This design was run with modified .lib files in place of the original ASAP7 PDK's. Gate delays, capacitances and power were changed (see the excerpt below), so these are not the results of the original ASAP7. The PDK's .lef, .gds and wire RC files are unchanged.

**config.mk**
```make
export PLATFORM = asap7
export DESIGN_NAME = fixlat_pipe_sched
export DESIGN_NICKNAME = d
export VERILOG_FILES = /design/src/rtl/fixlat_pipe_sched.sv
export SDC_FILE = /design/constraint.sdc
export NUM_CORES = 1
export LEC_CHECK = 0
export CAP_MARGIN = 20
export CORE_MARGIN = 1
export CORE_UTILIZATION = 50
export CORNER = TC
export CTS_BUF_LIST = BUFx16f_ASAP7_75t_R
export CTS_CLUSTER_DIAMETER = 50
export CTS_CLUSTER_SIZE = 24
export DETAILED_ROUTE_END_ITERATION = 8
export DONT_BUFFER_PORTS = 1
export GPL_TIMING_DRIVEN = 1
export PLACE_DENSITY = 0.69
export SYNTH_ARGS = -nofsm -noshare
export SYNTH_HDL_FRONTEND = slang
export SYNTH_SLANG_ARGS = --single-unit
export TC_NLDM_LIB_FILES = /design/modified/asap7sc7p5t_AO_RVT_TT_nldm_211120.lib /design/modified/asap7sc7p5t_INVBUF_RVT_TT_nldm_220122.lib /design/modified/asap7sc7p5t_OA_RVT_TT_nldm_211120.lib /design/modified/asap7sc7p5t_SIMPLE_RVT_TT_nldm_211120.lib /design/modified/asap7sc7p5t_SEQ_RVT_TT_nldm_220123.lib
export TNS_END_PERCENT = 20
```
**constraint.sdc**
```tcl
# times in ps, capacitances in fF
create_clock -name clk -period 271 [get_ports clk]
set_input_delay 54.2 -clock clk [delete_from_list [all_inputs] [get_ports clk]]
set_output_delay 54.2 -clock clk [all_outputs]
set_load 5 [all_outputs]
```
**src/rtl/fixlat_pipe_sched.sv**
```systemverilog
// Round-robin issue scheduler for a fixed-latency, non-stallable datapath.
// Results return through a credit-protected show-ahead FIFO.
module fixlat_pipe_sched #(
  parameter int NREQ       = 4,
  parameter int DATA_W     = 64,
  parameter int LATENCY    = 10,
  parameter int FIFO_DEPTH = 16,
  localparam int ID_W      = (NREQ > 1) ? $clog2(NREQ) : 1,
  localparam int CW        = $clog2(FIFO_DEPTH) + 1
) (
  input  logic                   clk,
  input  logic                   rst,
  input  logic [NREQ-1:0]        req_valid_i,
  input  logic [NREQ*DATA_W-1:0] req_data_i,
  output logic [NREQ-1:0]        req_ready_o,
  output logic                   pipe_valid_o,
  output logic [DATA_W-1:0]      pipe_data_o,
  input  logic [DATA_W-1:0]      pipe_res_i,
  output logic                   rsp_valid_o,
  output logic [DATA_W-1:0]      rsp_data_o,
  output logic [ID_W-1:0]        rsp_id_o,
  input  logic                   rsp_ready_i,
  output logic [CW-1:0]          credits_used_o
);

  localparam int AW = $clog2(FIFO_DEPTH);

  logic [ID_W-1:0]   rr_ptr;
  logic [CW-1:0]     credits;
  logic              can_issue;
  logic              grant_any;
  logic [NREQ-1:0]   grant;
  logic [ID_W-1:0]   grant_id;
  logic [ID_W-1:0]   idx;
  logic [DATA_W-1:0] grant_data;
  logic [ID_W-1:0]   pipe_id;

  logic [LATENCY-1:0] tag_v;
  logic [ID_W-1:0]    tag_id [LATENCY];

  logic              push;
  logic              pop;
  logic              full;
  logic              empty;
  logic [AW:0]       wr_ptr;
  logic [AW:0]       rd_ptr;
  logic [DATA_W-1:0] mem_data [FIFO_DEPTH];
  logic [ID_W-1:0]   mem_id   [FIFO_DEPTH];

  assign can_issue = credits < CW'(FIFO_DEPTH);

  // Search starts at rr_ptr and wraps; first valid requester wins.
  always_comb begin
    grant     = '0;
    grant_id  = '0;
    grant_any = 1'b0;
    idx       = '0;
    for (int k = 0; k < NREQ; k++) begin
      idx = ID_W'((int'(rr_ptr) + k) % NREQ);
      if (!grant_any && can_issue && !rst && req_valid_i[idx]) begin
        grant_any     = 1'b1;
        grant[idx]    = 1'b1;
        grant_id      = idx;
      end
    end
  end

  always_comb begin
    grant_data = '0;
    for (int i = 0; i < NREQ; i++) begin
      if (grant[i]) grant_data = req_data_i[i*DATA_W +: DATA_W];
    end
  end

  assign req_ready_o = grant;

  always_ff @(posedge clk) begin
    if (rst) begin
      rr_ptr <= '0;
    end else if (grant_any) begin
      rr_ptr <= (grant_id == ID_W'(NREQ - 1)) ? '0 : grant_id + 1'b1;
    end
  end

  always_ff @(posedge clk) begin
    if (rst) begin
      pipe_valid_o <= 1'b0;
      pipe_data_o  <= '0;
    end else begin
      pipe_valid_o <= grant_any;
      if (grant_any) pipe_data_o <= grant_data;
    end
  end

  always_ff @(posedge clk) begin
    if (grant_any) pipe_id <= grant_id;
  end

  // Only the valid bits are reset so in-flight results are dropped.
  always_ff @(posedge clk) begin
    if (rst) begin
      tag_v <= '0;
    end else begin
      tag_v[0] <= pipe_valid_o;
      for (int k = 1; k < LATENCY; k++) tag_v[k] <= tag_v[k-1];
    end
  end

  always_ff @(posedge clk) begin
    tag_id[0] <= pipe_id;
    for (int k = 1; k < LATENCY; k++) tag_id[k] <= tag_id[k-1];
  end

  assign push  = tag_v[LATENCY-1];
  assign empty = (wr_ptr == rd_ptr);
  assign full  = (wr_ptr[AW] != rd_ptr[AW]) &&
                 (wr_ptr[AW-1:0] == rd_ptr[AW-1:0]);

  assign rsp_valid_o = !empty;
  assign rsp_data_o  = mem_data[rd_ptr[AW-1:0]];
  assign rsp_id_o    = mem_id[rd_ptr[AW-1:0]];
  assign pop         = rsp_valid_o && rsp_ready_i;

  always_ff @(posedge clk) begin
    if (push) begin
      mem_data[wr_ptr[AW-1:0]] <= pipe_res_i;
      mem_id[wr_ptr[AW-1:0]]   <= tag_id[LATENCY-1];
    end
  end

  always_ff @(posedge clk) begin
    if (rst) begin
      wr_ptr <= '0;
      rd_ptr <= '0;
    end else begin
      if (push) wr_ptr <= wr_ptr + 1'b1;
      if (pop)  rd_ptr <= rd_ptr + 1'b1;
    end
  end

  // A credit is held from grant until its FIFO entry is popped.
  always_ff @(posedge clk) begin
    if (rst) begin
      credits <= '0;
    end else begin
      unique case ({grant_any, pop})
        2'b10:   credits <= credits + 1'b1;
        2'b01:   credits <= credits - 1'b1;
        default: credits <= credits;
      endcase
    end
  end

  assign credits_used_o = credits;

  a_no_overflow: assert property (
    @(posedge clk) disable iff (rst) push |-> !full
  );

endmodule

```
**asap7_excerpts/config.mk**
```make
# From asap7/config.mk (excerpt)
# The design's config.mk overrides what is set with ?=.
export DONT_USE_CELLS          = *x1p*_ASAP7* *xp*_ASAP7*
export DONT_USE_CELLS          += SDF* ICG*
export IO_PLACER_H             ?= M4
export IO_PLACER_V             ?= M5
export MIN_ROUTING_LAYER       ?= M2
export MIN_CLK_ROUTING_LAYER   ?= M4
export MAX_ROUTING_LAYER       ?= M7
```
**asap7_excerpts/tech.lef**
```lef
# From asap7/lef/asap7_tech_1x_201209.lef (excerpt)
LAYER M1
  TYPE ROUTING ;
  DIRECTION VERTICAL ;
  PITCH 0.036 ;
  WIDTH 0.018 ;
END M1
LAYER M2
  TYPE ROUTING ;
  DIRECTION HORIZONTAL ;
  WIDTH 0.018 ;
  PITCH 0.045 0.036 ;
END M2
LAYER M3
  TYPE ROUTING ;
  DIRECTION VERTICAL ;
  PITCH 0.036 ;
  WIDTH 0.018 ;
END M3
LAYER M4
  TYPE ROUTING ;
  DIRECTION HORIZONTAL ;
  PITCH 0.048 ;
  WIDTH 0.024 ;
END M4
LAYER M5
  TYPE ROUTING ;
  DIRECTION VERTICAL ;
  PITCH 0.048 ;
  WIDTH 0.024 ;
END M5
LAYER M6
  TYPE ROUTING ;
  DIRECTION HORIZONTAL ;
  PITCH 0.064 ;
  WIDTH 0.032 ;
END M6
LAYER M7
  TYPE ROUTING ;
  DIRECTION VERTICAL ;
  PITCH 0.064 ;
  WIDTH 0.032 ;
  TYPE ROUTING ;
  DIRECTION VERTICAL ;
END M7
# From asap7/lef/asap7sc7p5t_28_R_1x_220121a.lef (excerpt)
SITE asap7sc7p5t
  CLASS CORE ;
  SIZE 0.054 BY 0.270 ;
END asap7sc7p5t
```
**asap7_excerpts/setRC.tcl**
```tcl
# From asap7/setRC.tcl (excerpt)
# kohm/um and fF/um, for estimates until the routed wires are extracted.
set_layer_rc -layer M2 -resistance 4.62311E-02 -capacitance 1.84542E-01
set_layer_rc -layer M3 -resistance 3.63251E-02 -capacitance 1.53955E-01
set_layer_rc -layer M4 -resistance 2.03083E-02 -capacitance 1.89434E-01
set_layer_rc -layer M5 -resistance 1.93005E-02 -capacitance 1.71593E-01
set_layer_rc -layer M6 -resistance 1.18619E-02 -capacitance 1.76146E-01
set_layer_rc -layer M7 -resistance 1.25311E-02 -capacitance 1.47030E-01
set_wire_rc -signal -resistance 3.23151E-02 -capacitance 1.73323E-01
set_wire_rc -clock -resistance 5.13971E-02 -capacitance 1.44549E-01
```
**asap7_excerpts/modified/cells.lib**
```liberty
/* modified .lib: these are not the original PDK's values */
/* Excerpt of the modified library that the flow read. Cells: for some kinds of gate, the type with
   the most total area after synthesis of run 1. It also covers part of the worst setup path after
   synthesis of run 1. Some of that path's arcs have their delay table, with only the index points
   near the path's slews and loads. Where several tables fit an arc's edges, the slowest sets its
   delay; tables that set no delay on this path are left out. The other tables are samples, cut to
   their first index points. All files have the units and conditions of the first. Other cells,
   attributes and tables are omitted. */
/* /design/modified/asap7sc7p5t_AO_RVT_TT_nldm_211120.lib (modified) */
library (asap7sc7p5t_AO_RVT_TT_nldm_211120) {
  delay_model : table_lookup;
  capacitive_load_unit (1,ff);
  leakage_power_unit : "1pW";
  time_unit : "1ps";
  voltage_unit : "1V";
  nom_voltage : 0.7;
  lu_table_template (delay_template_7x7_x1) {
    variable_1 : input_net_transition;
    variable_2 : total_output_net_capacitance;
  }
  power_lut_template (power_template_7x7_x1) {
    variable_1 : input_transition_time;
    variable_2 : total_output_net_capacitance;
  }
  cell (AO21x1_ASAP7_75t_R) {
    area : 0.08748;
    leakage_power () {
      value : 89.7864;
    }
    pin (Y) {
      direction : output;
      function : "(A1 * A2) + (B)";
      timing () {
        related_pin : "A1";
        timing_sense : positive_unate;
        timing_type : combinational;
        cell_rise (delay_template_7x7_x1) {
          index_1 ("5, 10, 20");
          index_2 ("0.72, 1.44");
          values ( \
            "9.59224, 11.475", \
            "10.2296, 12.1114", \
            "11.4004, 13.2842" \
          );
        }
      }
      internal_power () {
        related_pin : "B";
        when : "(!A1 * !A2)";
        rise_power (power_template_7x7_x1) {
          index_1 ("5, 10, 20");
          index_2 ("0.72, 1.44, 2.88");
          values ( \
            "0.0717611, 0.0746395, 0.0769959", \
            "0.0688075, 0.0715233, 0.0739664", \
            "0.0659136, 0.0682024, 0.0712854" \
          );
        }
      }
    }
    pin (A1) {
      direction : input;
      capacitance : 0.478181;
      rise_capacitance : 0.478181;
      fall_capacitance : 0.470832;
    }
    pin (A2) {
      direction : input;
      capacitance : 0.490217;
      rise_capacitance : 0.490217;
      fall_capacitance : 0.489865;
    }
    pin (B) {
      direction : input;
      capacitance : 0.490834;
      rise_capacitance : 0.485479;
      fall_capacitance : 0.490834;
    }
  }
}
/* /design/modified/asap7sc7p5t_INVBUF_RVT_TT_nldm_220122.lib (modified) */
library (asap7sc7p5t_INVBUF_RVT_TT_nldm_211120) {
  lu_table_template (delay_template_7x7_x1) {
    variable_1 : input_net_transition;
    variable_2 : total_output_net_capacitance;
  }
  cell (BUFx2_ASAP7_75t_R) {
    area : 0.0729;
    leakage_power () {
      value : 90.0412;
    }
    pin (Y) {
      direction : output;
      function : "A";
    }
    pin (A) {
      direction : input;
      capacitance : 0.486194;
      rise_capacitance : 0.486194;
      fall_capacitance : 0.486149;
    }
  }
  cell (BUFx6f_ASAP7_75t_R) {
    area : 0.1458;
    pin (Y) {
      direction : output;
      function : "A";
      timing () {
        related_pin : "A";
        timing_sense : positive_unate;
        timing_type : combinational;
        cell_fall (delay_template_7x7_x1) {
          index_1 ("5, 10, 20");
          index_2 ("2.88, 5.76, 11.52");
          values ( \
            "9.51348, 10.8626, 13.1185", \
            "10.6115, 11.9617, 14.2222", \
            "12.7562, 14.0873, 16.348" \
          );
        }
      }
    }
    pin (A) {
      direction : input;
      capacitance : 1.09461;
      rise_capacitance : 1.09354;
      fall_capacitance : 1.09461;
    }
  }
  cell (INVx1_ASAP7_75t_R) {
    area : 0.04374;
    leakage_power () {
      value : 34.2764;
    }
    pin (Y) {
      direction : output;
      function : "!A";
      timing () {
        related_pin : "A";
        timing_sense : negative_unate;
        timing_type : combinational;
        cell_rise (delay_template_7x7_x1) {
          index_1 ("5, 10");
          index_2 ("2.88, 5.76, 11.52");
          values ( \
            "8.72228, 15.1063, 27.827", \
            "9.69522, 16.0933, 28.8072" \
          );
        }
      }
    }
    pin (A) {
      direction : input;
      capacitance : 0.650924;
      rise_capacitance : 0.650924;
      fall_capacitance : 0.650629;
    }
  }
}
/* /design/modified/asap7sc7p5t_OA_RVT_TT_nldm_211120.lib (modified) */
library (asap7sc7p5t_OA_RVT_TT_nldm_211120) {
  lu_table_template (delay_template_7x7_x1) {
    variable_1 : input_net_transition;
    variable_2 : total_output_net_capacitance;
  }
  cell (OA211x2_ASAP7_75t_R) {
    area : 0.11664;
    leakage_power () {
      value : 82.3919;
    }
    pin (Y) {
      direction : output;
      function : "(A1 * B * C) + (A2 * B * C)";
    }
    pin (A1) {
      direction : input;
      capacitance : 0.42464;
      rise_capacitance : 0.420317;
      fall_capacitance : 0.42464;
    }
    pin (A2) {
      direction : input;
      capacitance : 0.44971;
      rise_capacitance : 0.449486;
      fall_capacitance : 0.44971;
    }
    pin (B) {
      direction : input;
      capacitance : 0.342616;
      rise_capacitance : 0.342616;
      fall_capacitance : 0.337168;
    }
    pin (C) {
      direction : input;
      capacitance : 0.351875;
      rise_capacitance : 0.351875;
      fall_capacitance : 0.344395;
    }
  }
  cell (OA31x2_ASAP7_75t_R) {
    area : 0.2187;
    pin (Y) {
      direction : output;
      function : "(A1 * B1) + (A2 * B1) + (A3 * B1)";
      timing () {
        related_pin : "B1";
        timing_sense : positive_unate;
        timing_type : combinational;
        when : "(A1 * A2 * !A3)";
        cell_fall (delay_template_7x7_x1) {
          index_1 ("5, 10");
          index_2 ("1.44, 2.88, 5.76");
          values ( \
            "23.397, 26.7294, 32.0833", \
            "24.8368, 28.1665, 33.5195" \
          );
        }
      }
      timing () {
        related_pin : "B1";
        timing_sense : positive_unate;
        timing_type : combinational;
        when : "(A1 * !A2 * !A3)";
        cell_fall (delay_template_7x7_x1) {
          index_1 ("5, 10");
          index_2 ("1.44, 2.88, 5.76");
          values ( \
            "23.6014, 27.288, 33.0095", \
            "25.0519, 28.7361, 34.4579" \
          );
        }
      }
    }
    pin (A1) {
      direction : input;
      capacitance : 0.767128;
      rise_capacitance : 0.75304;
      fall_capacitance : 0.767128;
    }
    pin (A2) {
      direction : input;
      capacitance : 0.771096;
      rise_capacitance : 0.758419;
      fall_capacitance : 0.771096;
    }
    pin (A3) {
      direction : input;
      capacitance : 0.925367;
      rise_capacitance : 0.925367;
      fall_capacitance : 0.924088;
    }
    pin (B1) {
      direction : input;
      capacitance : 0.436566;
      rise_capacitance : 0.436566;
      fall_capacitance : 0.429823;
    }
  }
}
/* /design/modified/asap7sc7p5t_SIMPLE_RVT_TT_nldm_211120.lib (modified) */
library (asap7sc7p5t_SIMPLE_RVT_TT_nldm_211120) {
  lu_table_template (delay_template_7x7_x1) {
    variable_1 : input_net_transition;
    variable_2 : total_output_net_capacitance;
  }
  power_lut_template (power_template_7x7_x1) {
    variable_1 : input_transition_time;
    variable_2 : total_output_net_capacitance;
  }
  cell (AND3x1_ASAP7_75t_R) {
    area : 0.08748;
    leakage_power () {
      value : 42.3192;
    }
    pin (Y) {
      direction : output;
      function : "(A * B * C)";
      timing () {
        related_pin : "A";
        timing_sense : positive_unate;
        timing_type : combinational;
        cell_rise (delay_template_7x7_x1) {
          index_1 ("5, 10");
          index_2 ("0.72, 1.44");
          values ( \
            "22.7793, 26.713", \
            "24.127, 28.1098" \
          );
        }
      }
    }
    pin (A) {
      direction : input;
      capacitance : 0.654628;
      rise_capacitance : 0.653903;
      fall_capacitance : 0.654628;
    }
    pin (B) {
      direction : input;
      capacitance : 0.613847;
      rise_capacitance : 0.613847;
      fall_capacitance : 0.600622;
    }
    pin (C) {
      direction : input;
      capacitance : 0.613042;
      rise_capacitance : 0.613042;
      fall_capacitance : 0.598597;
    }
  }
  cell (FAx1_ASAP7_75t_R) {
    area : 0.20412;
    leakage_power () {
      value : 161.264;
    }
    pin (CON) {
      direction : output;
      function : "(!A * !B) + (!A * !CI) + (!B * !CI)";
      timing () {
        related_pin : "A";
        timing_sense : negative_unate;
        timing_type : combinational;
        cell_rise (delay_template_7x7_x1) {
          index_1 ("5, 10, 20");
          index_2 ("0.72, 1.44, 2.88");
          values ( \
            "14.3777, 18.5953, 26.9845", \
            "15.5753, 19.8332, 28.2121", \
            "17.7183, 21.9708, 30.3831" \
          );
        }
      }
    }
    pin (SN) {
      direction : output;
      function : "(A * B * !CI) + (A * !B * CI) + (!A * B * CI) + (!A * !B * !CI)";
    }
    pin (A) {
      direction : input;
      capacitance : 1.46157;
      rise_capacitance : 1.45863;
      fall_capacitance : 1.46157;
    }
    pin (B) {
      direction : input;
      capacitance : 1.59737;
      rise_capacitance : 1.59669;
      fall_capacitance : 1.59737;
    }
    pin (CI) {
      direction : input;
      capacitance : 1.19557;
      rise_capacitance : 1.19384;
      fall_capacitance : 1.19557;
    }
  }
  cell (NAND2x1_ASAP7_75t_R) {
    area : 0.08748;
    leakage_power () {
      value : 72.9884;
    }
    pin (Y) {
      direction : output;
      function : "(!A) + (!B)";
      timing () {
        related_pin : "A";
        timing_sense : negative_unate;
        timing_type : combinational;
        cell_rise (delay_template_7x7_x1) {
          index_1 ("5, 10");
          index_2 ("0.72, 1.44");
          values ( \
            "7.78283, 10.006", \
            "9.06937, 11.3655" \
          );
        }
      }
    }
    pin (A) {
      direction : input;
      capacitance : 0.950576;
      rise_capacitance : 0.950576;
      fall_capacitance : 0.915812;
    }
    pin (B) {
      direction : input;
      capacitance : 0.950718;
      rise_capacitance : 0.949289;
      fall_capacitance : 0.950718;
    }
  }
  cell (NOR2x1_ASAP7_75t_R) {
    area : 0.08748;
    leakage_power () {
      value : 41.852;
    }
    pin (Y) {
      direction : output;
      function : "(!A * !B)";
      timing () {
        related_pin : "A";
        timing_sense : negative_unate;
        timing_type : combinational;
        cell_rise (delay_template_7x7_x1) {
          index_1 ("5, 10, 20");
          index_2 ("0.72, 1.44, 2.88");
          values ( \
            "6.45732, 8.40936, 12.2549", \
            "7.50346, 9.4709, 13.3364", \
            "9.16443, 11.3537, 15.24" \
          );
        }
      }
      internal_power () {
        related_pin : "B";
        rise_power (power_template_7x7_x1) {
          index_1 ("5, 10");
          index_2 ("0.72, 1.44, 2.88");
          values ( \
            "0.161938, 0.165111, 0.167392", \
            "0.156803, 0.161687, 0.163042" \
          );
        }
      }
    }
    pin (A) {
      direction : input;
      capacitance : 0.851156;
      rise_capacitance : 0.819182;
      fall_capacitance : 0.851156;
    }
    pin (B) {
      direction : input;
      capacitance : 0.864603;
      rise_capacitance : 0.864603;
      fall_capacitance : 0.862503;
    }
  }
  cell (OR3x1_ASAP7_75t_R) {
    area : 0.08748;
    leakage_power () {
      value : 56.3083;
    }
    pin (Y) {
      direction : output;
      function : "(A) + (B) + (C)";
    }
    pin (A) {
      direction : input;
      capacitance : 0.485037;
      rise_capacitance : 0.485037;
      fall_capacitance : 0.483318;
    }
    pin (B) {
      direction : input;
      capacitance : 0.453511;
      rise_capacitance : 0.444229;
      fall_capacitance : 0.453511;
    }
    pin (C) {
      direction : input;
      capacitance : 0.453745;
      rise_capacitance : 0.443598;
      fall_capacitance : 0.453745;
    }
  }
  cell (OR4x1_ASAP7_75t_R) {
    area : 0.10206;
    pin (Y) {
      direction : output;
      function : "(A) + (B) + (C) + (D)";
      timing () {
        related_pin : "C";
        timing_sense : positive_unate;
        timing_type : combinational;
        cell_fall (delay_template_7x7_x1) {
          index_1 ("20, 40");
          index_2 ("0.72, 1.44");
          values ( \
            "25.7688, 28.4655", \
            "28.3153, 31.0034" \
          );
        }
      }
    }
    pin (A) {
      direction : input;
      capacitance : 0.488864;
      rise_capacitance : 0.488864;
      fall_capacitance : 0.485848;
    }
    pin (B) {
      direction : input;
      capacitance : 0.452521;
      rise_capacitance : 0.443681;
      fall_capacitance : 0.452521;
    }
    pin (C) {
      direction : input;
      capacitance : 0.449177;
      rise_capacitance : 0.440364;
      fall_capacitance : 0.449177;
    }
    pin (D) {
      direction : input;
      capacitance : 0.46513;
      rise_capacitance : 0.454929;
      fall_capacitance : 0.46513;
    }
  }
  cell (OR5x1_ASAP7_75t_R) {
    area : 0.11664;
    pin (Y) {
      direction : output;
      function : "(A) + (B) + (C) + (D) + (E)";
      timing () {
        related_pin : "E";
        timing_sense : positive_unate;
        timing_type : combinational;
        cell_fall (delay_template_7x7_x1) {
          index_1 ("5, 10, 20");
          index_2 ("0.72, 1.44");
          values ( \
            "29.9826, 32.9906", \
            "30.7099, 33.6937", \
            "31.9538, 34.941" \
          );
        }
      }
    }
    pin (A) {
      direction : input;
      capacitance : 0.423662;
      rise_capacitance : 0.423662;
      fall_capacitance : 0.422544;
    }
    pin (B) {
      direction : input;
      capacitance : 0.385127;
      rise_capacitance : 0.375688;
      fall_capacitance : 0.385127;
    }
    pin (C) {
      direction : input;
      capacitance : 0.383765;
      rise_capacitance : 0.374055;
      fall_capacitance : 0.383765;
    }
    pin (D) {
      direction : input;
      capacitance : 0.384282;
      rise_capacitance : 0.374774;
      fall_capacitance : 0.384282;
    }
    pin (E) {
      direction : input;
      capacitance : 0.414874;
      rise_capacitance : 0.404677;
      fall_capacitance : 0.414874;
    }
  }
  cell (XOR2x2_ASAP7_75t_R) {
    area : 0.16038;
    leakage_power () {
      value : 126.826;
    }
    pin (Y) {
      direction : output;
      function : "(A * !B) + (!A * B)";
      timing () {
        related_pin : "A";
        timing_sense : positive_unate;
        timing_type : combinational;
        when : "!B";
        cell_rise (delay_template_7x7_x1) {
          index_1 ("5, 10, 20");
          index_2 ("1.44, 2.88");
          values ( \
            "19.2618, 22.5285", \
            "20.2705, 23.5349", \
            "22.1408, 25.39" \
          );
        }
      }
    }
    pin (A) {
      direction : input;
      capacitance : 0.911629;
      rise_capacitance : 0.830756;
      fall_capacitance : 0.911629;
    }
    pin (B) {
      direction : input;
      capacitance : 0.962311;
      rise_capacitance : 0.962311;
      fall_capacitance : 0.954694;
    }
  }
}
/* /design/modified/asap7sc7p5t_SEQ_RVT_TT_nldm_220123.lib (modified) */
library (asap7sc7p5t_SEQ_RVT_TT_nldm_220123) {
  lu_table_template (delay_template_7x7) {
    variable_1 : input_net_transition;
    variable_2 : total_output_net_capacitance;
  }
  power_lut_template (passive_power_template_7x1) {
    variable_1 : input_transition_time;
  }
  cell (DFFHQNx1_ASAP7_75t_R) {
    area : 0.2916;
    leakage_power () {
      value : 98.7869;
    }
    pin (QN) {
      direction : output;
      function : "IQN";
      timing () {
        related_pin : "CLK";
        timing_sense : non_unate;
        timing_type : rising_edge;
        cell_rise (delay_template_7x7) {
          index_1 ("5, 10");
          index_2 ("0.72, 1.44, 2.88");
          values ( \
            "41.2593, 45.5475, 52.5315", \
            "42.7779, 47.0709, 54.0565" \
          );
        }
      }
    }
    pin (CLK) {
      direction : input;
      capacitance : 0.526957;
      rise_capacitance : 0.526658;
      fall_capacitance : 0.526957;
      internal_power () {
        when : "(!D * !QN)";
        fall_power (passive_power_template_7x1) {
          index_1 ("5, 10");
          values ( \
            "0.510715, 0.50766" \
          );
        }
      }
    }
    pin (D) {
      direction : input;
      capacitance : 0.620292;
      rise_capacitance : 0.620292;
      fall_capacitance : 0.616834;
    }
    ff (IQN,IQNN) {
      clocked_on : "CLK";
      next_state : "!D";
    }
  }
}
```
(results with the modified .lib)
# [Word-level counts from Yosys, hierarchy flattened]
# Memories as Yosys holds them, arrays and structs flattened. A register that Yosys moved wholly into a read port is not among the register bits.
# Cells that the tools add are included.
[totals] register_bits=94 latchBits=0 ram_bits=1076 rom_bits=0 in_bits=327 output_inout_bits=141 elab_cells=97 memories=3
[classes] n_addsub=8 mul=0 div_mod_pow=0 magnitude_cmp=9 n_eq_ne=4 shifts=0 muxes=40 n_bitwise=3 n_reduce_logical=22
[memory_table] name="mem_data" words=16 width=64 rd=1 rd_ports_with_merged_regs=1 write_ports=1 line_no="47" text="logic [DATA_W-1:0] mem_data [FIFO_DEPTH];"
[memory_table] name="mem_id" words=16 width=2 rd=1 rd_ports_with_merged_regs=1 write_ports=1 line_no="48" text="logic [ID_W-1:0] mem_id [FIFO_DEPTH];"
[memory_table] name="tag_id" words=10 width=2 rd=10 rd_ports_with_merged_regs=0 write_ports=10 line_no="39" text="logic [ID_W-1:0] tag_id [LATENCY];"
[op_table] op="$mux W64" count=4
[op_table] op="$mux W4" count=8
[op_table] op="$logic_and A1 B1 Y1" count=16
[op_table] op="$add A5 B1 Y5 const B" count=3
[op_table] op="$mux W1" count=14
[op_table] op="$lt A2 B3 Y1 const B" count=4
[op_table] op="$or A4 B4 Y4" count=3
[op_table] op="$mux W2" count=5
[op_table] op="$pmux W5 S2" count=1
[op_table] op="$bmux W1 S2" count=4
[op_table] op="$demux W1 S2" count=4
[op_table] op="$ge A2 B1 Y1 const B" count=4
[op_table] op="$eq A5 B5 Y1" count=1
[op_table] op="$logic_not A1 Y1" count=5
[op_table] op="$lt A5 B5 Y1 const B" count=1
[op_table] op="$sub A5 B1 Y5 const B" count=1
[op_table] op="$add A2 B1 Y2 const B" count=2
[op_table] op="$add A2 B2 Y2 const B" count=2
[op_table] op="$eq A2 B2 Y1 const B" count=2
[op_table] op="$eq A2 B1 Y1 const B" count=1
[op_table] op="$reduce_bool A2 Y1" count=1

# [Logic depth before layout (Yosys ltp)]
# Gate-level depths: netlist of run 1.
[logic_depth] depth_word=23 depth_mapped=13 mapped_depth_nobuf=11

# [Least setup slack after synthesis of run 1]
# OpenSTA, ideal clock, no wires.
[synth_timing] kind="input to output" from="input port req_valid_i[3]" to="output port req_ready_o[0]" arrival_ps=246.8 t_required_ps=216.8 path_slack_ps=-30.0 cell_stages=9 n_path_buf=3 cell_sequence="BUFx6f OR5x1 OA31x2 OA31x2 OR4x1 OA211x2 BUFx6f BUFx6f INVx1"
[synth_via] elab_chain_cells=19 word_cells_on_any_way=31 classes_between="15 x mux; 3 x bitwise; 13 x reduce/logical"
[synth_rtl] element="start: declaration" line_no="13" text="input logic [NREQ-1:0] req_valid_i,"
[synth_rtl] element="$bmux W1 S2" line_no="60" text="if (!grant_any && can_issue && !rst && req_valid_i[idx]) begin"
[synth_rtl] element="$mux W1 (not written as such)" line_no="60"
[synth_rtl] element="$logic_and A1 B1 Y1" line_no="60"
[synth_rtl] element="$mux W1" line_no="60"
[synth_rtl] element="$logic_not A1 Y1" line_no="60"
[synth_rtl] element="$logic_and A1 B1 Y1 (3 in a row)" line_no="60"
[synth_rtl] element="$mux W1" line_no="60"
[synth_rtl] element="$logic_not A1 Y1" line_no="60"
[synth_rtl] element="$logic_and A1 B1 Y1 (3 in a row)" line_no="60"
[synth_rtl] element="$mux W1" line_no="60"
[synth_rtl] element="$logic_not A1 Y1" line_no="60"
[synth_rtl] element="$logic_and A1 B1 Y1 (3 in a row)" line_no="60"
[synth_rtl] element="$mux W4 (*)" line_no="60"
[synth_rtl] element="end: declaration" line_no="15" text="output logic [NREQ-1:0] req_ready_o,"
# Every way passes the cells marked *; elsewhere a longest branch is shown, timed or not. The select of a mux whose other input is x is not followed.

# [Cells and area after synthesis of run 1, for the excerpt's cell types]
[synth_cells_by_type] lib_cell="DFFHQNx1" count=1174 area_um2=342.338
[synth_cells_by_type] lib_cell="AO21x1" count=1353 area_um2=118.360
[synth_cells_by_type] lib_cell="NOR2x1" count=1047 area_um2=91.592
[synth_cells_by_type] lib_cell="OA211x2" count=467 area_um2=54.471
[synth_cells_by_type] lib_cell="BUFx2" count=575 area_um2=41.918
[synth_cells_by_type] lib_cell="NAND2x1" count=436 area_um2=38.141
[synth_cells_by_type] lib_cell="INVx1" count=714 area_um2=31.230
[synth_cells_by_type] lib_cell="OR3x1" count=146 area_um2=12.772
[synth_cells_by_type] lib_cell="AND3x1" count=74 area_um2=6.474
[synth_cells_by_type] lib_cell="XOR2x2" count=8 area_um2=1.283
[synth_cells_by_type] lib_cell="OA31x2" count=5 area_um2=1.094
[synth_cells_by_type] lib_cell="BUFx6f" count=7 area_um2=1.021
[synth_cells_by_type] lib_cell="FAx1" count=2 area_um2=0.408
[synth_cells_by_type] lib_cell="OR5x1" count=3 area_um2=0.350
[synth_cells_by_type] lib_cell="OR4x1" count=3 area_um2=0.306
[synth_cells_by_type] lib_cell="types not in the excerpt (18)" count=495 area_um2=63.685
[synth_cells_by_type] lib_cell="total" count=6509 area_um2=805.443

# [Slew, load and delay along the worst setup path after synthesis of run 1]
# OpenSTA, ideal clock, no wires.
[synth_path_start] kind="input to output" input_arrival_ps=54.2
[synth_arcs] lib_cell="BUFx6f" pins="A -> Y" edge_in_out="fall -> fall" input_slew_ps=0.0 fanout=10 load_cap_fF=5.86 arc_delay_ps=9.8
[synth_arcs] lib_cell="OR5x1" pins="E -> Y" edge_in_out="fall -> fall" input_slew_ps=6.8 fanout=1 load_cap_fF=0.43 arc_delay_ps=29.0
[synth_arcs] lib_cell="OA31x2" pins="B1 -> Y" edge_in_out="fall -> fall" input_slew_ps=9.3 fanout=1 load_cap_fF=0.43 arc_delay_ps=22.3
[synth_arcs] lib_cell="OA31x2" pins="B1 -> Y" edge_in_out="fall -> fall" input_slew_ps=8.8 fanout=8 load_cap_fF=5.39 arc_delay_ps=33.4
[synth_arcs] lib_cell="OR4x1" pins="C -> Y" edge_in_out="fall -> fall" input_slew_ps=23.4 fanout=1 load_cap_fF=0.34 arc_delay_ps=24.8
[synth_arcs] lib_cell="OA211x2" pins="B -> Y" edge_in_out="fall -> fall" input_slew_ps=7.5 fanout=2 load_cap_fF=1.58 arc_delay_ps=32.4
[synth_arcs] lib_cell="BUFx6f" pins="A -> Y" edge_in_out="fall -> fall" input_slew_ps=14.3 fanout=10 load_cap_fF=9.44 arc_delay_ps=14.3
[synth_arcs] lib_cell="BUFx6f" pins="A -> Y" edge_in_out="fall -> fall" input_slew_ps=9.3 fanout=10 load_cap_fF=7.79 arc_delay_ps=12.6
[synth_arcs] lib_cell="INVx1" pins="A -> Y" edge_in_out="fall -> rise" input_slew_ps=8.1 fanout=1 load_cap_fF=5.00 arc_delay_ps=14.0
[synth_path_end] arrival_ps=246.8 t_required_ps=216.8 path_slack_ps=-30.0

(results with the modified .lib)
==> results.sh, run 1 <==
export IMPL_layout_drive_gt1_share=0.238
export IMPL_tns_ps=-4754
export IMPL_final_nets=7013
export IMPL_r2r_cells=11
export IMPL_dr_wl_m3_um=8930
export IMPL_setup_slack_ps=-57.2
export IMPL_critPathMaxFanout=20
export IMPL_rows=148
export IMPL_hp_class="input pin to register"
export IMPL_insertion_delay_ps=53
export IMPL_p_leak_nw=538
export IMPL_grt_overflow=0
export IMPL_slew_viol_final=0
export IMPL_final_setup_viol_count=137
export IMPL_initial_utilization=0.503
export IMPL_grt_pass1_vias=49324
export IMPL_grt_max_degree=69
export IMPL_syn_instance_count=6509
export IMPL_tightest_slew_ps=137
export IMPL_async_reset_ff_frac=0
export IMPL_swShare=0.301
export IMPL_dr_wl_m4_um=2380
export IMPL_switching_power_mw=2.74
export IMPL_peakVddDrop_mv=7.03
export IMPL_core_um2=1600
export IMPL_ys_ff_latch=1174
export IMPL_outcome="complete, but fails checks"
export IMPL_p_int_mw=6.36
export IMPL_routed_via_density=8.02
export IMPL_post_route_min_period_ps=328
export IMPL_n_antenna_cell=0
export IMPL_firstDrtPassIters=4
export IMPL_hold_viol=0
export IMPL_fp_dieW_um=42.1
export IMPL_fmax_mhz=3050
export IMPL_max_slew_margin_rel=0.570
export IMPL_routed_wl_um=19400
export IMPL_clockBufferDepth=3
export IMPL_end_kind="output pin"
export IMPL_cts_buffers=54
export IMPL_fillers=7745
export IMPL_critPathLaunchType="register"
export IMPL_ys_flop_type="DFFHQNx1"
export IMPL_fin_crit_sh=1.21
export IMPL_sequentialPowerShare=0.552
export IMPL_io_pins=468
export IMPL_violations="negative setup slack"
export IMPL_placed_area_um2=809
export IMPL_cts_htree_levels=2
export IMPL_cap_violations=0
export IMPL_combPwrFrac=0.138
export IMPL_grt_pass1_wl_um=28400
export IMPL_drt_iter0_drc=1337
export IMPL_critPathKind="register to output pin"
export IMPL_vias=56667
export IMPL_p_clk_frac=0.309
export IMPL_cts_sinks=1174
export IMPL_power_mw=9.11
export IMPL_fin_util=0.539
export IMPL_grt_util_all_layers=0.126
export IMPL_worstHoldPathCells=2
export IMPL_rsz0062_at_grt="yes"
export IMPL_die_y_um=42.1
export IMPL_drc=0
export IMPL_finClkSkew_ps=7.50
export IMPL_wl_per_cell_um=2.74
export IMPL_cp_arrival_ps=274
export IMPL_syn_area_um2=805
export IMPL_ys_seq_area_frac=0.425
export IMPL_cts_root_buf="BUFx16f"
export IMPL_power_density_nw_per_um2=10500
export IMPL_critPathRequiredTime_ps=217
export IMPL_post_dp_hpwl_um=11800
export IMPL_hold_ws_ps=7.96
export IMPL_cts_tree="built"
export IMPL_avgSynthCellArea_um2=0.124
export IMPL_path_clk_slew_ps=14
export IMPL_stdcell_area_um2=864
export IMPL_gp_congestion=0.594
export IMPL_synth_distinct_cells=33
export IMPL_ant_nets=0
export IMPL_area_growth_pct=7.21
export IMPL_die_area_um2=1780
export IMPL_io_buffers=0
export IMPL_ys_warn_count=1
export IMPL_wl_m2_um=7360
export IMPL_syn_nets=6838
final cells by class:
type	count	area, um2	share of cell area
clock buffers	55	17.6	0.0204
multi-input cells	4038	390	0.452
clock inverters	11	0.773	0.000895
repair buffers	702	70.2	0.0813
inverters	714	31.5	0.0365
well taps	371	10.8	0.0125
flip-flops and latches	1174	342	0.397
flip-flops by register name (all words and copies together), names as in the netlist, named ones only:
signal and count:
mem_id 32, pipe_id 2, wr_ptr 5, pipe_valid_o 1
pipe_data_o 64, mem_data 1024, tag_id 20, rd_ptr 5
rr_ptr 2, credits_used_o 5, tag_v 10
cell usage after synthesis (all sizes together), types with 5 or more instances:
cell / number / area [um2]
INV: 714 / 31.2
AO21: 1353 / 118
AND3: 74 / 6.47
NOR2: 1047 / 91.6
AOI21: 9 / 1.05
OA31: 5 / 1.09
OR2: 69 / 6.04
OA21: 104 / 10.6
AOI22: 64 / 9.33
DFFHQN: 1174 / 342
OR3: 146 / 12.8
AND2: 29 / 2.54
OA221: 64 / 14.9
OA211: 467 / 54.5
BUF: 583 / 43.0
NAND2: 436 / 38.1
OAI21: 131 / 15.3
XOR2: 8 / 1.28
XNOR2: 7 / 1.12
critical path, cell delays in order (launching register included):
cell and delay, ps:
DFFHQNx3 61, BUFx6f 15, BUFx12f 14, BUFx12f 11, BUFx12f 11, NAND2x1 7
OA211x2 32, OR3x1 19, OA21x2 16, AO21x2 19
power groups by stage:
| stage | combinational, mW | clock (mW) | sequential, mW |
|---|---|---|---|
| after floorplan | 0.963 | 0 | 5.11 |
| after global placement | 1.05 | 0 | 5.14 |
| after detailed placement | 1.05 | 0 | 5.14 |
| after CTS | 1.23 | 2.83 | 5.03 |
| after global routing | 1.31 | 2.98 | 5.02 |
| final | 1.26 | 2.82 | 5.03 |
repair_timing:
action                     4_1_cts  5_1_grt
gates resized for setup        126       48
pin swaps                       17       37
gates cloned                     3        5
setup buffers                   18        8
hold endpoints to repair       970        0
hold buffers                   350        0
setup endpoints to repair      137      139
through the flow:
stage / setup slack, ps / cells
2_1_floorplan: -21.0 / 6509
3_3_place_gp: -13.9 / 6616
3_5_place_dp: -15.1 / 6616
4_1_cts: -65.3 / 7053
5_1_grt: -66.1 / 7065
6_report: -57.2 / 7065
path summary, 6_finish.rpt:
| path | endpoint | slack [ps] | startpoint |
|---|---|---|---|
| max reg2reg | pipe_data_o[0] | -25 | rr_ptr[1] |
| min reg2reg | tag_id[8][0] | 32 | tag_id[7][0] |
| min | mem_data[0][48] | 8 | pipe_res_i[48] |
| max | rsp_data_o[50] | -57 | register |
layout by cell type (no fill, tap or decap), types with 8 or more instances in the layout:
master | netlist | layout
NAND2x1 | 436 | 429
BUFx6f | 7 | 127
OA21x2 | 104 | 104
XOR2x2 | 8 | 8
BUFx12f | 0 | 31
AND2x2 | 29 | 29
BUFx3 | 1 | 175
DFFHQNx1 | 1174 | 1170
AOI22x1 | 64 | 64
BUFx4f | 0 | 13
OA211x2 | 467 | 467
AOI21x1 | 9 | 9
AO21x2 | 0 | 60
NOR2x1 | 1047 | 1047
AO21x1 | 1353 | 1293
BUFx2 | 575 | 350
AND3x1 | 74 | 74
OR3x1 | 146 | 146
OR2x2 | 69 | 69
INVx1 | 714 | 716
BUFx16f | 0 | 56
OA221x2 | 64 | 64
OAI21x1 | 131 | 131
logic make-up (layout without fill, tap and decap cells):
family	after synthesis	in the layout	share of synthesized area
AOI/OAI and AO/OA	2209	2209	0.282
adders and majority gates	2	2	0.000507
and+or+nand+nor	1812	1812	0.197
buffers and inverters	1297	1482	0.0922
xor gates and xnor gates	15	15	0.00299
DFF	1174	1174	0.425
metal layers:
layer	vias up	part of all wire	global-route usage
M6	0	0.00021	0
M2	30828	0.38	0.306
M7	-	0	0
M3	3605	0.46	0.249
M4	509	0.12	0.0367
M1	21717	-	-
M5	8	0.035	0.0267
(Power assumes the default switching activity.)
==> run 2: changes to the inputs <==
ABC_AREA = 1   (was unset)
CAP_MARGIN = 40   (was 20)
RECOVER_POWER = 50   (was unset)
(results with the modified .lib)
==> run 2 against run 1 <==
The run still ends with negative setup slack unresolved. Clock power up 1%. Worst setup slack better by 15 ps. Global-route usage up 0.17 points. Maximum frequency up 4.8%. Area after synthesis up 2.7%. Count of clock-buffer cells in the layout unchanged. Register-to-register slack about the same. Wire length up 4.2%. Critical path depth unchanged. Final cell count up 7.6%. Sequential cell count unchanged. Critical path type unchanged.
==> results.sh, run 2 <==
export IMPL_outcome="complete, but fails checks"
export IMPL_violations="negative setup slack"
export IMPL_path_clk_slew_ps=12
export IMPL_cap_violations=0
export IMPL_wl_m2_um=7590
export IMPL_p_leak_nw=480
export IMPL_fin_util=0.544
export IMPL_cp_arrival_ps=259
export IMPL_peakVddDrop_mv=5.82
export IMPL_hp_class="input pin to register"
export IMPL_grt_pass1_vias=52999
export IMPL_yosysMostFrequentCell="NOR2x1"
export IMPL_fp_dieW_um=42.7
export IMPL_max_slew_margin_rel=0.319
export IMPL_critPathLaunchType="register"
export IMPL_worstHoldPathCells=4
export IMPL_avgSynthCellArea_um2=0.120
export IMPL_async_reset_ff_frac=0
export IMPL_die_area_um2=1820
export IMPL_fin_crit_sh=1.16
export IMPL_clockBufferDepth=3
export IMPL_final_setup_viol_count=119
export IMPL_yosys_area_top_type_share=0.414
export IMPL_synth_distinct_cells=32
export IMPL_largest_reg_flops=1024
export IMPL_tns_ps=-3336
export IMPL_cts_buffers=54
export IMPL_crit_chain="BUFx12f -> BUFx12f -> BUFx12f -> BUFx12f -> BUFx12f -> OA21x2 -> OR3x1 -> AOI22x1 -> INVx2"
export IMPL_grt_max_degree=65
export IMPL_final_common_cell="NOR2x1"
export IMPL_tightest_slew_ps=218
export IMPL_grt_util_all_layers=0.128
export IMPL_syn_nets=7245
export IMPL_r2r_slack_ps=-26
export IMPL_reg2reg_to="pipe_data_o[44]"
export IMPL_final_nets=7534
export IMPL_vias=59326
export IMPL_cts_htree_levels=2
export IMPL_r2r_cells=16
export IMPL_placed_area_um2=832
export IMPL_fin_cells=7602
export IMPL_slew_viol_final=0
export IMPL_rsz0062_at_grt="yes"
export IMPL_die_y_um=42.7
export IMPL_crit_path_top_delay_cell="DFFHQNx3"
export IMPL_dr_wl_m3_um=9610
export IMPL_cpPeakStageDelay_ps=62
export IMPL_io_buffers=0
export IMPL_min_to="pipe_data_o[31]"
export IMPL_routed_wl_um=20200
export IMPL_setup_slack_ps=-42.2
export IMPL_ys_warn_count=1
export IMPL_cts_sinks=1174
export IMPL_r2r_start="rr_ptr[0]"
export IMPL_dr_wl_m4_um=2460
export IMPL_drc=0
export IMPL_layout_drive_gt1_share=0.210
export IMPL_fmax_mhz=3190
export IMPL_n_antenna_cell=0
export IMPL_dp_cells=7070
export IMPL_mostFrequentLayoutCells="1379 x NOR2x1, 1236 x AO21x1, 1170 x DFFHQNx1"
export IMPL_syn_instance_count=6916
export IMPL_rows=150
export IMPL_yosysTopAreaCell="DFFHQNx1"
export IMPL_synth_top_cells_by_count="1382 x NOR2x1, 1237 x AO21x1, 1174 x DFFHQNx1"
export IMPL_firstDrtPassIters=4
export IMPL_path_common_cell="BUFx12f"
export IMPL_power_density_nw_per_um2=12300
export IMPL_grt_pass1_wl_um=29700
export IMPL_hold_viol=0
export IMPL_ys_seq_area_frac=0.414
export IMPL_finClkSkew_ps=9.18
export IMPL_io_pins=468
export IMPL_wl_per_cell_um=2.65
export IMPL_end_kind="output pin"
export IMPL_ys_flop_type="DFFHQNx1"
export IMPL_critPathKind="register to output pin"
export IMPL_gp_congestion=0.609
export IMPL_insertion_delay_ps=55
export IMPL_syn_area_um2=827
export IMPL_cts_root_buf="BUFx16f"
export IMPL_ant_nets=0
export IMPL_worstHoldStart="req_data_i[223]"
export IMPL_stdcell_area_um2=895
export IMPL_routed_via_density=7.80
export IMPL_initial_utilization=0.503
export IMPL_ys_ff_latch=1174
export IMPL_core_um2=1640
export IMPL_area_growth_pct=8.15
export IMPL_critPathMaxFanout=15
export IMPL_critPathRequiredTime_ps=217
export IMPL_drt_iter0_drc=1199
export IMPL_synth_area_leaders="DFFHQNx1 41%, NOR2x1 15%, AO21x1 13%"
export IMPL_post_dp_hpwl_um=12500
export IMPL_grt_overflow=0
export IMPL_cts_tree="built"
export IMPL_post_route_min_period_ps=313
run 2: cell types whose count changed in the layout (fill, tap and decap cells not counted), moves of 69 or more:
cell and delta:
AOI21x1 +325, OA21x2 +314, OR2x2 -69, NAND2x1 -215, OA211x2 -299, OAI21x1 -79
BUFx2 +75, INVx2 +72, INVx1 +296, NOR2x1 +332, AOI22x1 +89
run 2: kinds of logic (layout without fill, tap and decap cells):
kind of cell / count (synthesis) / in the layout / synth area share
xor+xnor: 7 / 7 / 0.00136
flops: 1174 / 1174 / 0.414
buf+inv: 1565 / 1875 / 0.101
simple gates: 1764 / 1764 / 0.187
fa+ha+maj: 2 / 2 / 0.000494
compound gates: 2404 / 2404 / 0.295
run 2: worst max path at each step:
stage	endpoint	slack, ps
after global placement	rsp_data_o[37]	10
final	rsp_data_o[44]	-42
after CTS	rsp_data_o[33]	-45
after floorplan	credits_used_o[3]	9
after global routing	rsp_data_o[26]	-50
after detailed placement	rsp_data_o[11]	8
run 2: cell type report:
type / count / area, um2
Clock buffer: 55 / 17.6
Clock inverter: 22 / 1.25
Fill cell: 8263 / 750
Inverter: 1071 / 48.1
Multi-Input combinational cell: 4177 / 404
Sequential cell: 1174 / 342
Tap cell: 376 / 11.0
Timing Repair Buffer: 725 / 70.5
Timing Repair inverter: 2 / 0.204
run 2: metal layers:
| layer | global-route usage | vias to the layer above | share of wire |
|---|---|---|---|
| M7 | 0 | - | 0 |
| M6 | 0 | 0 | 0 |
| M5 | 0.0225 | 4 | 0.025 |
| M4 | 0.0363 | 323 | 0.12 |
| M3 | 0.260 | 3769 | 0.48 |
| M2 | 0.305 | 32540 | 0.38 |
| M1 | - | 22690 | - |
run 2: through the flow:
| stage | setup WS, ps | hold slack (ps) | power (mW) |
|---|---|---|---|
| 4_1_cts | -44.8 | 0.0482 | 10.9 |
| 2_1_floorplan | 8.69 | 34.2 | 7.42 |
| 5_1_grt | -49.8 | 3.53 | 11.3 |
| 3_5_place_dp | 8.13 | 34.3 | 7.72 |
| 3_3_place_gp | 9.99 | 34.4 | 7.70 |
| 6_report | -42.2 | 7.80 | 11.0 |
run 2: worst max-delay path, delay by kind of cell, from the launching register on:
family                 cells  cell delay (ps)
AOI/OAI and AO/OA          2               35
buffers and inverters      6               71
DFF                        1               62
and+or+nand+nor            1               21
run 2: where the power goes:
group          internal, mW  switching, mW  leakage (nW)  total [mW]
clock network          1.05           1.80          19.0        2.86
registers              4.96          0.172           114        5.13
logic                  1.00           2.00           347        3.00
run 2: repair_timing:
item	CTS	global route
resized for setup	160	95
endpoints found under the setup margin	70	124
setup buffers	30	39
gates cloned	12	19
hold buffers	356	0
endpoints found under the hold margin	460	0
pin swaps	34	85
